$ cat src/rtl/session_manager_pkg.sv
// Session manager shared types.
// State, end-reason and button FSM encodings.
package session_manager_pkg;

  localparam int ID_W = 3;

  typedef enum logic [1:0] {
    IDLE      = 2'd0,
    ACTIVE    = 2'd1,
    LOGOUT    = 2'd2,
    WAIT_DROP = 2'd3
  } sm_state_t;

  typedef enum logic [1:0] {
    REASON_BTN   = 2'b00,
    REASON_IDLE  = 2'b01,
    REASON_GUEST = 2'b10,
    REASON_DROP  = 2'b11
  } reason_t;

  typedef enum logic [1:0] {
    S_OFF  = 2'd0,
    S_ON   = 2'd1,
    S_WAIT = 2'd2
  } btn_state_t;

endpackage

$ cat src/rtl/session_manager_button_shaper.sv
// One registered pulse per button press.
// Re-arms only after the button is released.
module button_shaper (
  input  logic clk,
  input  logic rst,
  input  logic b_in,
  output logic b_out
);
  import session_manager_pkg::*;

  btn_state_t state;

  // press detect: pulse on the first high cycle, then wait for release
  always_ff @(posedge clk or negedge rst) begin
    if (!rst) begin
      state <= S_OFF;
      b_out <= 1'b0;
    end else begin
      b_out <= 1'b0;
      unique case (state)
        S_OFF: begin
          if (b_in) begin
            state <= S_ON;
            b_out <= 1'b1;
          end
        end
        S_ON: begin
          state <= b_in ? S_WAIT : S_OFF;
        end
        S_WAIT: begin
          if (!b_in) state <= S_OFF;
        end
        default: state <= S_OFF;
      endcase
    end
  end

endmodule

$ cat src/rtl/session_manager.sv
// Session manager: latches login identity, gates play,
// enforces idle and guest limits, issues logout requests.
module session_manager
  import session_manager_pkg::*;
#(
  parameter int TICK_CYCLES  = 50000000,
  parameter int GUEST_SECS   = 60,
  parameter int IDLE_SECS    = 30,
  parameter int PULSE_CYCLES = 9
) (
  input  logic            clk,
  input  logic            rst,
  input  logic            log_in_ctrl,
  input  logic            isGuest_ctrl,
  input  logic [ID_W-1:0] intID_ctrl,
  input  logic            logout_btn,
  input  logic            activity,
  output logic            log_out_ctrl,
  output logic            game_en,
  output logic [ID_W-1:0] cur_id,
  output logic            cur_guest,
  output logic [7:0]      secs_left,
  output logic [1:0]      end_reason
);

  localparam int TW =
    (TICK_CYCLES > 1) ? $clog2(TICK_CYCLES) : 1;
  localparam int PW =
    (PULSE_CYCLES > 1) ? $clog2(PULSE_CYCLES) : 1;
  localparam logic [TW-1:0] TICK_LAST =
    TW'(TICK_CYCLES - 1);
  localparam logic [PW-1:0] PULSE_LAST =
    PW'(PULSE_CYCLES - 1);
  localparam logic [7:0] GUEST_LOAD = 8'(GUEST_SECS);
  localparam logic [7:0] IDLE_LOAD  = 8'(IDLE_SECS);

  sm_state_t       state;
  logic [TW-1:0]   tick_cnt;
  logic [PW-1:0]   pulse_cnt;
  logic [7:0]      guest_left;
  logic [7:0]      idle_left;
  logic [1:0]      btn_sync;
  logic            btn_pulse;
  logic            tick;
  logic            guest_exp;
  logic            idle_exp;

  // bring the raw button into the clk domain
  always_ff @(posedge clk or negedge rst) begin
    if (!rst) btn_sync <= 2'b00;
    else      btn_sync <= {btn_sync[0], logout_btn};
  end

  button_shaper u_shaper (
    .clk  (clk),
    .rst  (rst),
    .b_in (btn_sync[1]),
    .b_out(btn_pulse)
  );

  assign tick      = (tick_cnt == TICK_LAST);
  assign guest_exp = tick && cur_guest
                     && (guest_left == 8'd1);
  assign idle_exp  = tick && !activity
                     && (idle_left == 8'd1);
  assign secs_left = cur_guest ? guest_left : idle_left;

  // session FSM with registered outputs and countdowns
  always_ff @(posedge clk or negedge rst) begin
    if (!rst) begin
      state        <= IDLE;
      game_en      <= 1'b0;
      log_out_ctrl <= 1'b0;
      cur_id       <= '0;
      cur_guest    <= 1'b0;
      end_reason   <= 2'b00;
      tick_cnt     <= '0;
      pulse_cnt    <= '0;
      guest_left   <= 8'd0;
      idle_left    <= 8'd0;
    end else begin
      unique case (state)
        IDLE: begin
          if (log_in_ctrl) begin
            state      <= ACTIVE;
            game_en    <= 1'b1;
            cur_id     <= intID_ctrl;
            cur_guest  <= isGuest_ctrl;
            guest_left <= GUEST_LOAD;
            idle_left  <= IDLE_LOAD;
            tick_cnt   <= '0;
            end_reason <= 2'b00;
          end
        end
        ACTIVE: begin
          tick_cnt <= tick ? '0 : tick_cnt + 1'b1;
          if (activity)  idle_left <= IDLE_LOAD;
          else if (tick) idle_left <= idle_left - 8'd1;
          if (tick && cur_guest)
            guest_left <= guest_left - 8'd1;
          priority case (1'b1)
            !log_in_ctrl: begin
              state      <= IDLE;
              game_en    <= 1'b0;
              end_reason <= REASON_DROP;
            end
            btn_pulse: begin
              state        <= LOGOUT;
              game_en      <= 1'b0;
              log_out_ctrl <= 1'b1;
              pulse_cnt    <= '0;
              end_reason   <= REASON_BTN;
            end
            guest_exp: begin
              state        <= LOGOUT;
              game_en      <= 1'b0;
              log_out_ctrl <= 1'b1;
              pulse_cnt    <= '0;
              end_reason   <= REASON_GUEST;
            end
            idle_exp: begin
              state        <= LOGOUT;
              game_en      <= 1'b0;
              log_out_ctrl <= 1'b1;
              pulse_cnt    <= '0;
              end_reason   <= REASON_IDLE;
            end
            default: ;
          endcase
        end
        LOGOUT: begin
          if (pulse_cnt == PULSE_LAST) begin
            state        <= WAIT_DROP;
            log_out_ctrl <= 1'b0;
          end else begin
            pulse_cnt <= pulse_cnt + 1'b1;
          end
        end
        WAIT_DROP: begin
          if (!log_in_ctrl) state <= IDLE;
        end
      endcase
    end
  end

endmodule

$ cat config.mk
export PLATFORM = asap7
export DESIGN_NAME = session_manager
export DESIGN_NICKNAME = d
export VERILOG_FILES = /design/src/rtl/session_manager_pkg.sv /design/src/rtl/session_manager_button_shaper.sv /design/src/rtl/session_manager.sv
export SDC_FILE = /design/constraint.sdc
export NUM_CORES = 1
export LEC_CHECK = 0
export ABC_AREA = 1
export BUFFER_PORTS_ARGS = -buffer_cell BUFx2_ASAP7_75t_R
export CORE_UTILIZATION = 50
export CORNER = TC
export CTS_CLUSTER_SIZE = 30
export DETAILED_ROUTE_END_ITERATION = 12
export PLACE_DENSITY = 0.78
export SLEW_MARGIN = 20
export SYNTH_ARGS = -nofsm -noshare
export SYNTH_HDL_FRONTEND = slang
export SYNTH_SLANG_ARGS = --single-unit
$ cat constraint.sdc
# times in ps, capacitances in fF
create_clock -name clk -period 530 [get_ports clk]
set_input_delay 53 -clock clk [delete_from_list [all_inputs] [get_ports clk]]
set_output_delay 53 -clock clk [all_outputs]
set_load 0.5 [all_outputs]
-- Word-level counts from Yosys, hierarchy flattened
Index checks and enable logic that the tools add are counted.
Widths: inputs -> output; s select.
- $add $sub $neg: 4
- equality and inequality tests: 20
- multiplexer cells: 49
- reductions and logical operators: 18
- operators with widths (cell ; count):
    $mux 26 ; 2
    $pmux 26 s2 ; 1
    $mux 8 ; 6
    $pmux 8 s2 ; 2
    $mux 2 ; 15
    $add 26x1->26 const B ; 1
    $eq 26x26->1 const B ; 1
    $mux 4 ; 5
    $eq 8x1->1 const B ; 2
    $ne 2x2->1 const B ; 8
    $sub 8x1->8 const B ; 2
    $mux 1 ; 12
    $reduce_and 4->1 ; 3
    $reduce_and 3->1 ; 3
    $pmux 2 s4 ; 1
    $pmux 4 s2 ; 1
    $eq 2x2->1 const B ; 3
    $pmux 2 s3 ; 1
    $reduce_and 2->1 ; 3
    $ne 5x4->1 const B ; 1
    $add 4x1->4 const B ; 1
    $eq 2x1->1 const B ; 2
    $eq 4x4->1 const B ; 1
    $logic_and 1x1->1 ; 4
    7 further kinds ; 10
- flip-flop bits (word level): 61
- input bits: 9
- output and inout bits: 16

-- Depth between registers and ports, before layout
Gate-level depths: netlist of run 1.
- word-level depth: 8
- depth in mapped cells: 12
- gate-level depth less buffers: 11

-- Modules after synthesis
Synthesis of run 1 repeated with hierarchy kept, for this count alone.
- cell total of the unflattened synthesis: 412
- area, all modules: 54.690 um^2
- modules (own cells, without submodules) (module ; instances ; cells each ; area an instance (um^2) ; sequential area each (um^2)):
    session_manager ; 1 ; 402 ; 52.852 ; 21.987
    button_shaper ; 1 ; 10 ; 1.837 ; 1.137

-- Least setup slack after synthesis of run 1
OpenSTA, ideal clock, no wires.
- path kind: register to register
- start point: register tick_cnt[10]
- end point: register guest_left[1]
- library setup time: 23.4 ps
- arrival: 265.6 ps
- required time: 506.6 ps
- setup slack: 241.0 ps
- cell stages (with the launch flop): 12
- buffers on the path: 1
- period minus slack after synthesis: 289.0 ps
- cell sequence: DFFASRHQNx1 -> NAND2x1 -> INVx1 -> NAND2x1 -> NOR2x1 -> NAND2x1 -> NOR2x2 -> AND3x4 -> NOR2x2 -> BUFx12f -> NAND2x2 -> OAI21x1
- cells in the longest elaborated chain, start to end: 4
- RTL lines (what ; RTL line ; source):
    start, declared ; session_manager.sv:38 ; logic [TW-1:0] tick_cnt;
    start signal, assigned ; session_manager.sv:96 ; tick_cnt <= tick ? '0 : tick_cnt + 1'b1;
    $eq 26x26->1 ; session_manager.sv:61 ; assign tick = (tick_cnt == TICK_LAST);
    $logic_and 1x1->1 ; session_manager.sv:99 ; if (tick && cur_guest)
    $ne 2x2->1 (no source line) ; -- ;
    $reduce_and 3->1 (no source line) ; -- ;
    end signal, assigned ; session_manager.sv:100 ; guest_left <= guest_left - 8'd1;
    end, declared ; session_manager.sv:40 ; logic [7:0] guest_left;
Every way passes these cells.
A chain may end at the register's enable or synchronous reset.

-- Worst setup path after layout of run 1
- start point: register state[1]
- end point: register idle_left[2]
- cells in the longest elaborated chain, start to end: 3
- elaborated cells between the ends (all ways): 7
- RTL lines (what ; RTL line ; source):
    start, declared ; session_manager.sv:37 ; sm_state_t state;
    start signal, assigned ; session_manager.sv:71 ; state <= IDLE;
    start signal, assigned ; session_manager.sv:85 ; state <= ACTIVE;
    start signal, assigned ; session_manager.sv:103 ; state <= IDLE;
    $eq 2x1->1 / $logic_not 2->1 (equally long branches) ; session_manager.sv:82 ; unique case (state)
    $ne 3x3->1 (no source line), or another cell as far along ; -- ;
    $reduce_and 3->1 (no source line) ; -- ;
    end signal, assigned ; session_manager.sv:98 ; else if (tick) idle_left <= idle_left - 8'd1;
    end, declared ; session_manager.sv:41 ; logic [7:0] idle_left;
Several ways; a longest one is shown, not always the timed one.

==> results of run 1 <==
-- routing by layer --
metal | GRT usage | part of all wire | up-vias
M1 | - | - | 1573
M2 | 0.178 | 0.36 | 2267
M3 | 0.175 | 0.53 | 198
M4 | 0.0233 | 0.088 | 24
M5 | 0.0226 | 0.023 | 0
M6 | 0 | 0 | 0
M7 | 0 | 0 | -
-- sequential cells by signal, indices dropped and copies added (netlist names) --
name / count
tick_cnt: 26
guest_left: 8
idle_left: 8
pulse_cnt: 4
cur_id: 3
btn_sync: 2
end_reason: 2
state: 2
u_shaper.state: 2
cur_guest: 1
game_en: 1
log_out_ctrl: 1
u_shaper.b_out: 1
-- metrics by stage --
stage / hold WS, ps / utilization / total power, mW
after CTS: 5.28 / 0.578 / 0.589
after detailed placement: 48.0 / 0.560 / 0.471
after global routing: 1.62 / 0.578 / 0.612
after global placement: 48.5 / 0.560 / 0.465
after floorplan: 31.8 / - / 0.438
final: 6.50 / 0.578 / 0.587
-- area by class of cell --
type	instances	area share
clock buffers	15	0.0285
tie cells	61	0.0390
well taps	80	0.0341
flip-flops and latches	61	0.338
repair buffers	26	0.0279
multi-input cells	306	0.480
clock inverters	1	0.00128
inverters	76	0.0515
-- synth_stat cells, types with 10 or more instances --
cell	count
AND2x2	14
INVx2	10
NAND2x2	10
AO21x1	33
NOR2x1	57
NOR2x2	14
XOR2x2	12
DFFASRHQNx1	61
AND3x1	21
AOI21x1	11
OAI21x1	35
INVx1	64
NAND2x1	45
-- logic make-up after synthesis --
kind of cell,Yosys count
compound gates,107
xor+xnor,16
buf+inv,89
flops,61
other cells,1
simple gates,183
-- power by group through the flow --
| stage | Combinational (mW) | Sequential [mW] | Clock, mW |
|---|---|---|---|
| floorplan | 0.258 | 0.180 | 0 |
| global placement | 0.272 | 0.193 | 0 |
| detailed placement | 0.277 | 0.194 | 0 |
| CTS | 0.278 | 0.191 | 0.120 |
| global route | 0.293 | 0.195 | 0.125 |
| finish | 0.277 | 0.192 | 0.119 |
-- worst max-delay path: cells and delay by family (launching register included) --
family / cells / cell delay, ps
flip-flops: 1 / 89
AO/OA/AOI/OAI: 3 / 163
buffers and inverters: 2 / 74
AND/OR/NAND/NOR: 1 / 18
-- repair_timing --
action                                  CTS  global route
endpoints found under the setup margin    0             0
hold buffers                              1             0
endpoints found under the hold margin     1             0
-- cells in the final DEF, fill, tap and decap left out, types with 4 or more instances in the layout --
master and count:
DFFASRHQNx1 61, AND2x2 14, AOI21x1 11, NOR2x1 57, AND3x1 21, NAND2x2 10
OA21x2 8, NAND2x1 45, AND4x1 4, AO21x1 33, NOR2x2 14, INVx1 64
OAI22x1 8, OAI21x1 35, BUFx2 26, TIEHIx1 61, BUFx4 9, INVx2 10
NAND3x1 4, AO32x1 8, XOR2x2 12, OR3x1 5
-- final timing paths --
kind	startpoint	endpoint	slack (ps)	cells after the start
setup / recovery	state[1]	idle_left[2]	160	6
hold / removal	logout_btn	btn_sync[0]	6	2
setup reg to reg	state[1]	idle_left[2]	160	6
hold reg to reg	btn_sync[0]	btn_sync[1]	47	1
max in group asynchronous	rst	state[0]	446	2
min in group asynchronous	rst	tick_cnt[9]	31	2
==> impl_metrics.py, run 1 <==
metrics = {
    "sta": {
        "hold_viol_final": 0,
        "relSlewSlack": 0.384,
        "finalSetupTns_ps": 0,
        "finalClockSkew_ps": 4.08,
        "final.min_clock_period_ps": 370,
        "layout_setup_ws_ps": 160,
        "setup_viol_count_final": 0,
        "tightest_slew_ps": 197,
        "fmax_mhz": 2700,
        "slew_violations": 0,
        "period_share": 0.698,
        "rsz0062_at_grt": "false",
    },
    "setup_path": {
        "cpMaxStageDelayCell": "DFFASRHQNx1",
        "cp.arrival_ps": 415,
        "max_stage_delay_ps": 89,
        "crit_path_max_fanout": 18,
        "critical_path.endpoint_type": "flip-flop",
        "crit_chain": "INVx2 > AO21x1 > INVx3 > AO21x2 > NOR2x1 > AO21x1",
        "crit_path_frequent_cell": "AO21x1",
        "criticalPathCategory": "reg2reg",
        "start_kind": "flip-flop",
        "cp.required_ps": 575,
    },
    "placement": {
        "place_hpwl_um": 804,
        "gp_congestion": 0.521,
        "post-place-ws_ps": 164,
        "placedCellCount": 609,
        "io_buffers": 24,
        "dpl_cell_area_um2": 66.3,
    },
    "clock_tree": {
        "numCtsBuffers": 9,
        "cts_resized": 0,
        "path_clk_slew_ps": 21,
        "cts.sinks": 61,
        "cts_tree": "done",
        "cts_setup_buffers": 0,
        "cts.root.buffer_cell": "BUFx4",
        "clock_latency_ps": 62,
        "htree_num_levels": 3,
        "clockBufferDepth": 2,
    },
    "cells_and_area": {
        "multi_input_area_um2": 32.8,
        "area_growth_syn_to_layout_pct": 12.3,
        "diodes": 0,
        "layout-drive-gt1-share": 0.220,
        "fin_cells": 626,
        "design_area_um2": 68.5,
        "fillCellCount": 642,
        "fin_nets": 550,
        "regArea_um2": 23.1,
    },
    "power_and_ir_drop": {
        "p_comb_frac": 0.472,
        "pwr-share-seq": 0.326,
        "p_sw_mw": 0.265,
        "pwr_density_cell_nw_per_um2": 8580,
        "power_switching_share": 0.451,
        "power_frac_clock": 0.202,
        "p_int_mw": 0.322,
        "ir_worst_vdd_mv": 3.26,
        "power_leakage_nw": 47.2,
    },
    "yosys": {
        "synthXorXnorAreaFrac": 0.0424,
        "synth_top_cell_area_share": 0.380,
        "synth_area_per_cell_um2": 0.133,
        "synthSimpleGateAreaFrac": 0.304,
        "syn_area_um2": 60.9,
        "synth_top_cell_by_area": "DFFASRHQNx1",
        "synth_compound_area_frac": 0.192,
        "async_flop_share": 1.00,
        "synth_ff_type": "DFFASRHQNx1",
        "synthAdderAreaFrac": 0,
        "synthCells": 457,
        "synth_comb_area_leader": "simple AND/OR/NAND/NOR gates",
        "netlist-cell-type-count": 37,
        "synth-seq-area-share": 0.380,
        "ys.warnings.count": 1,
        "synth.area.top_cells": "DFFASRHQNx1 (38%), NOR2x1 (8.2%), OAI21x1 (6.7%), NAND2x1 (6.5%), AO21x1 (4.7%)",
        "ys_ff_latch": 61,
    },
    "floorplan": {
        "dieArea_um2": 170,
        "rows": 40,
        "fp.dieW_um": 13.0,
        "fp.coreArea_um2": 118,
        "start_util": 0.515,
        "die_y_um": 13.0,
        "num_io_pins": 25,
    },
    "global_routing": {
        "grt-ovfl-total": 0,
        "grt_pass1_vias": 3843,
        "grt_pass1_wl_mm": 1.78,
        "grt_max_degree": 62,
        "grt_util_all_layers": 0.0818,
    },
    "detailed_routing": {
        "dr_wl_m3_um": 563,
        "wire_per_inst_um": 1.70,
        "antenna_left": 0,
        "drt_iter0_markers": 47,
        "vias": 4062,
        "drc": 0,
        "drt-m2-wl_um": 383,
        "first_pass_iters": 2,
        "drt-total-wl_mm": 1.07,
        "routed-wl-m4_um": 94,
        "via_per_inst": 6.49,
    },
    "run": {
        "max_cap_viol_count": 0,
    },
    "status": {
        "status": "finished clean",
    },
    "worst_hold_path": {
        "min_path_type": "in2reg",
    },
}
Power figures use the tool's default switching activity.
==> inputs of run 2 (changes only) <==
- PLACE_DENSITY: 0.78 -> 0.81
- clock period: 530 -> 310 ps (I/O delays scaled with it)
==> run 2 against run 1 <==
Against the previous run:
- register-to-register slack got worse by 150 ps
- final cell count increased by 6.9%
- critical path depth up 5
- non-clock buffer count up 44
- sequential power is 58% higher
- wire length increased by 3.8%
- worst hold slack got worse by 1.6 ps
- clock power is 43% higher
- power up 75%
- combinational power rose by 100%
- utilization is 2.9 points higher
- largest cell class unchanged
==> impl_metrics.py, run 2 (same netlist as run 1, synthesis figures left out) <==
metrics = {
    "power_and_ir_drop": {
        "ir_worst_vdd_mv": 5.57,
        "power_leakage_nw": 53.0,
        "finalPower_mw": 1.03,
        "pwr_density_cell_nw_per_um2": 14300,
    },
    "detailed_routing": {
        "routed-wl-m4_um": 97,
        "drt_iter0_markers": 96,
        "drt-total-wl_mm": 1.11,
        "first_pass_iters": 3,
        "vias": 4219,
        "dr_wl_m3_um": 602,
        "drc": 0,
        "wire_per_inst_um": 1.65,
        "drt-m2-wl_um": 387,
        "antenna_left": 0,
        "via_per_inst": 6.31,
    },
    "clock_tree": {
        "path_clk_slew_ps": 20,
        "cts.root.buffer_cell": "BUFx4",
        "clock_latency_ps": 63,
        "numCtsBuffers": 9,
        "htree_num_levels": 3,
        "cts_tree": "done",
        "clockBufferDepth": 2,
        "cts.sinks": 61,
    },
    "sta": {
        "setup_viol_count_final": 0,
        "finalSetupTns_ps": 0,
        "slew_violations": 0,
        "tightest_slew_ps": 149,
        "final.min_clock_period_ps": 301,
        "relSlewSlack": 0.534,
        "period_share": 0.969,
        "hold_viol_final": 0,
        "fmax_mhz": 3330,
        "finalClockSkew_ps": 4.48,
        "holdWs_ps": 4.95,
        "rsz0062_at_grt": "false",
    },
    "floorplan": {
        "dieArea_um2": 170,
        "num_io_pins": 25,
        "die_y_um": 13.0,
        "rows": 40,
        "fp.coreArea_um2": 118,
        "start_util": 0.515,
        "fp.dieW_um": 13.0,
    },
    "setup_path": {
        "cp.arrival_ps": 343,
        "critical_path.endpoint_type": "flip-flop",
        "reg2regPathDepth": 11,
        "r2r-end": "pulse_cnt[1]",
        "cp.required_ps": 353,
        "criticalPathCategory": "reg2reg",
        "r2r_setup_slack_ps": 9,
        "crit_path_max_fanout": 4,
        "crit_start": "tick_cnt[16]",
        "start_kind": "flip-flop",
        "regToRegStartpoint": "tick_cnt[16]",
    },
    "cells_and_area": {
        "area_growth_syn_to_layout_pct": 17.9,
        "final_cell_mix": "INVx1 (63), DFFASRHQNx1 (61), TIEHIx1 (61), NOR2x1 (57), NAND2x1 (45)",
        "largestRegisters": "tick_cnt x26, guest_left x8, idle_left x8",
        "fin_nets": 594,
        "top_register": "tick_cnt",
        "fin_cells": 669,
        "largest_register_ff_count": 26,
        "layout-drive-gt1-share": 0.278,
        "final_common_cell": "INVx1",
        "fillCellCount": 617,
        "diodes": 0,
    },
    "global_routing": {
        "grt_max_degree": 30,
        "grt_pass1_wl_mm": 1.87,
        "grt_pass1_vias": 4141,
        "grt_util_all_layers": 0.0858,
        "grt-ovfl-total": 0,
    },
    "run": {
        "max_cap_viol_count": 0,
    },
    "status": {
        "status": "finished clean",
    },
    "worst_hold_path": {
        "min_path_type": "in2async",
    },
    "placement": {
        "placedCellCount": 641,
        "gp_congestion": 0.546,
        "io_buffers": 24,
        "place_hpwl_um": 869,
    },
}
[run 2: report_power, final]
| group | total (mW) | switching, mW | internal, mW |
|---|---|---|---|
| clock | 0.170 | 0.0867 | 0.0834 |
| sequential | 0.304 | 0.0526 | 0.251 |
| combinational | 0.554 | 0.330 | 0.224 |
| total | 1.03 | 0.469 | 0.559 |
[run 2: metal layers]
layer	vias to the layer above	global-route usage	part of all wire
M6	0	0	0
M1	1660	-	-
M4	20	0.0260	0.088
M5	0	0.0189	0.015
M3	200	0.191	0.54
M7	-	0	0
M2	2339	0.181	0.35
[run 2: worst max path at each step]
stage	endpoint	slack [ps]
final	pulse_cnt[1]	9
after global routing	guest_left[1]	0.4
after CTS	guest_left[1]	8
after detailed placement	guest_left[1]	6
after global placement	guest_left[7]	11
after floorplan	guest_left[1]	21
[run 2: metrics by stage]
stage / utilization / instance area, um2 / worst slack, ps
after detailed placement: 0.584 / 69.2 / 5.51
after global routing: 0.607 / 71.9 / 0.397
after global placement: 0.584 / 69.2 / 10.9
final: 0.607 / 71.9 / 9.47
after CTS: 0.602 / 71.3 / 8.03
after floorplan: - / 63.6 / 21.0
[run 2: cell type report]
cell class,instances,area (um2),area share
multi-input cells,306,32.8,0.457
flip-flops and latches,61,23.1,0.322
repair buffers,70,5.74,0.0799
inverters,76,3.54,0.0493
tie cells,61,2.67,0.0371
well taps,80,2.33,0.0325
clock buffers,12,1.37,0.0191
clock inverters,3,0.233,0.00325
[run 2: timing repair]
| action | CTS | global route |
|---|---|---|
| endpoints found under the setup margin | 0 | 3 |
| endpoints found under the hold margin | 32 | 1 |
| setup buffers | 0 | 5 |
| resized for setup | 0 | 2 |
| hold buffers | 7 | 1 |
[run 2: worst max-delay path, stage by stage, from the launching register on]
cell and delay [ps]:
DFFASRHQNx1 78, BUFx3 29, AND2x4 20, NAND2x2 12, NOR2x2 13, NAND2x2 16
NOR2x2 14, AOI21x1 25, AOI21x1 26, NAND2x2 22, INVx2 12, OAI21x1 13
==> inputs of run 3 (changes only) <==
- ABC_AREA: 1 -> not set
- CORE_UTILIZATION: 50 -> 55
- PLACE_DENSITY: 0.81 -> 0.87
==> run 3 against run 2 <==
Against the previous run:
- the flow now finishes with violations (negative setup slack)
- synthesized cell count fell by 16%
- global-route usage increased by 1.2 points
- power is 25% lower
- sequential share of layout area rose by 2.2 points
- clock-buffer cell count rose by 2
- final area down 6.4%
- area after synthesis shrank 13%
- maximum frequency shrank 10%
- flip-flop and latch count is the same
- highest routed layer unchanged
==> impl_metrics.py, run 3 <==
metrics = {
    "yosys": {
        "synth-seq-area-share": 0.436,
        "synthCells": 383,
        "synth_top_cell_area_share": 0.436,
        "syn_area_um2": 53.0,
        "synth_ff_type": "DFFASRHQNx1",
        "ys_ff_latch": 61,
        "async_flop_share": 1.00,
        "ys.warnings.count": 1,
        "synthTopCellsByCount": "DFFASRHQNx1 (61), INVx1 (42), AO21x1 (30)",
        "netlist-cell-type-count": 30,
        "synth_top_cell_by_area": "DFFASRHQNx1",
        "yosys.cell_count.top_type": "DFFASRHQNx1",
        "synth_area_per_cell_um2": 0.138,
        "synth.area.top_cells": "DFFASRHQNx1 (44%), AO21x1 (4.9%), OA21x2 (4.2%), AND2x2 (4.1%), NAND2x1 (4.0%)",
    },
    "setup_path": {
        "regToRegStartpoint": "tick_cnt[3]",
        "criticalPathCategory": "reg2reg",
        "r2r_setup_slack_ps": -25,
        "cp.arrival_ps": 380,
        "start_kind": "flip-flop",
        "reg2regPathDepth": 6,
        "r2r-end": "tick_cnt[23]",
        "crit_path_max_fanout": 4,
        "critical_path.endpoint_type": "flip-flop",
        "cp.required_ps": 355,
    },
    "sta": {
        "setup_viol_count_final": 15,
        "slew_violations": 0,
        "rsz0062_at_grt": "true",
        "final.min_clock_period_ps": 335,
        "hold_viol_final": 0,
        "relSlewSlack": 0.609,
        "tightest_slew_ps": 125,
        "period_share": 1.08,
        "fmax_mhz": 2980,
        "layout_setup_ws_ps": -25.1,
        "finalClockSkew_ps": 5.93,
    },
    "global_routing": {
        "grt_pass1_vias": 3861,
        "grt_util_all_layers": 0.0978,
        "grt_pass1_wl_mm": 1.77,
        "grt-ovfl-total": 0,
        "grt_max_degree": 38,
    },
    "power_and_ir_drop": {
        "power_leakage_nw": 57.5,
        "ir_worst_vdd_mv": 5.25,
        "pwr_density_cell_nw_per_um2": 11500,
    },
    "cells_and_area": {
        "layout-drive-gt1-share": 0.374,
        "largestRegisters": "tick_cnt x26, guest_left x8, idle_left x8",
        "top_register": "tick_cnt",
        "final_cell_mix": "BUFx3 (70), DFFASRHQNx1 (61), TIEHIx1 (61), BUFx2 (46), INVx1 (42)",
        "largest_register_ff_count": 26,
        "final_common_cell": "BUFx3",
        "design_area_um2": 67.3,
        "fin_nets": 552,
        "area_growth_syn_to_layout_pct": 26.8,
        "diodes": 0,
    },
    "status": {
        "violations": "negative setup slack",
        "status": "complete, but fails checks",
    },
    "placement": {
        "place_hpwl_um": 765,
        "post-place-ws_ps": -35.2,
        "io_buffers": 24,
        "dpl_cell_area_um2": 63.0,
        "gp_congestion": 0.535,
    },
    "detailed_routing": {
        "wire_per_inst_um": 1.75,
        "drt_iter0_markers": 144,
        "dr_wl_m3_um": 591,
        "routed-wl-m4_um": 108,
        "drc": 0,
        "via_per_inst": 6.81,
        "drt-total-wl_mm": 1.08,
        "first_pass_iters": 2,
        "vias": 4222,
        "antenna_left": 0,
        "drt-m2-wl_um": 363,
    },
    "clock_tree": {
        "numCtsBuffers": 9,
        "path_clk_slew_ps": 33,
        "cts.root.buffer_cell": "BUFx2",
        "cts_tree": "done",
        "htree_num_levels": 3,
        "clock_latency_ps": 64,
        "cts.sinks": 61,
        "clockBufferDepth": 2,
    },
    "floorplan": {
        "rows": 36,
        "start_util": 0.558,
        "die_y_um": 11.8,
        "fp.dieW_um": 11.8,
        "num_io_pins": 25,
        "dieArea_um2": 140,
        "fp.coreArea_um2": 95.0,
    },
    "worst_hold_path": {
        "min_path_type": "in2async",
    },
    "run": {
        "max_cap_viol_count": 0,
    },
}
## run 3: worst max-delay path by stage
stage | from | endpoint | slack (ps)
6_report | tick_cnt[3] | tick_cnt[23] | -25
5_1_grt | tick_cnt[4] | tick_cnt[25] | -30
4_1_cts | tick_cnt[4] | tick_cnt[23] | -21
3_5_place_dp | tick_cnt[1] | tick_cnt[23] | -35
3_3_place_gp | tick_cnt[4] | tick_cnt[23] | -26
2_1_floorplan | tick_cnt[0] | tick_cnt[23] | -73
## run 3: cell families (layout without fill, tap and decap cells)
kind of cell | Yosys count | count (layout) | share of synthesized area
DFF | 61 | 61 | 0.436
and+or+nand+nor | 148 | 148 | 0.263
AOI/OAI and AO/OA | 103 | 103 | 0.211
other | 1 | 61 | 0.000825
buffers and inverters | 62 | 167 | 0.0652
xor gates and xnor gates | 8 | 8 | 0.0242
## run 3: final cells by class
type,count,area (um2)
clock buffer,14,1.39
clock inverter,2,0.160
fill,438,27.7
inverter,42,1.84
multi-input combinational,259,26.7
sequential,61,23.1
tap,72,2.10
tie,61,2.67
timing repair buffer,109,9.26
## run 3: timing repair
item | CTS | global route
hold endpoints to repair | 28 | 2
setup endpoints to repair | 27 | 19
setup buffers | 15 | 3
pin swaps | 23 | 17
hold buffers | 9 | 2
gates resized for setup | 8 | 3
cloned | 0 | 0
## run 3: report_power, final
| group | switching [mW] | internal [mW] |
|---|---|---|
| logic | 0.204 | 0.169 |
| registers | 0.0251 | 0.214 |
| clock network | 0.0853 | 0.0755 |
| total | 0.315 | 0.459 |
## run 3: per-stage QoR
| step | power (mW) | util | hold slack [ps] | std cells | setup TNS [ps] |
|---|---|---|---|---|---|
| 6_report | 0.773 | 0.708 | 10.6 | 620 | -159 |
| 3_5_place_dp | 0.604 | 0.663 | 36.5 | 576 | -249 |
| 3_3_place_gp | 0.596 | 0.663 | 36.4 | 576 | -147 |
| 4_1_cts | 0.768 | 0.704 | 1.08 | 616 | -116 |
| 5_1_grt | 0.799 | 0.708 | 8.09 | 620 | -250 |
| 2_1_floorplan | 0.511 | - | 9.84 | 443 | -741 |
## run 3: layer usage
metal	GRT usage	part of all wire
M2	0.215	0.34
M3	0.216	0.55
M4	0.0204	0.10
M5	0.0250	0.018
M6	0	0
M7	0	0
## run 3: worst max-delay path: stages (launching register included)
cell and delay, ps:
DFFASRHQNx1 65, OR5x1 54, OR4x1 50, OR3x1 43
OR4x1 48, OR4x1 42, AOI21x1 13
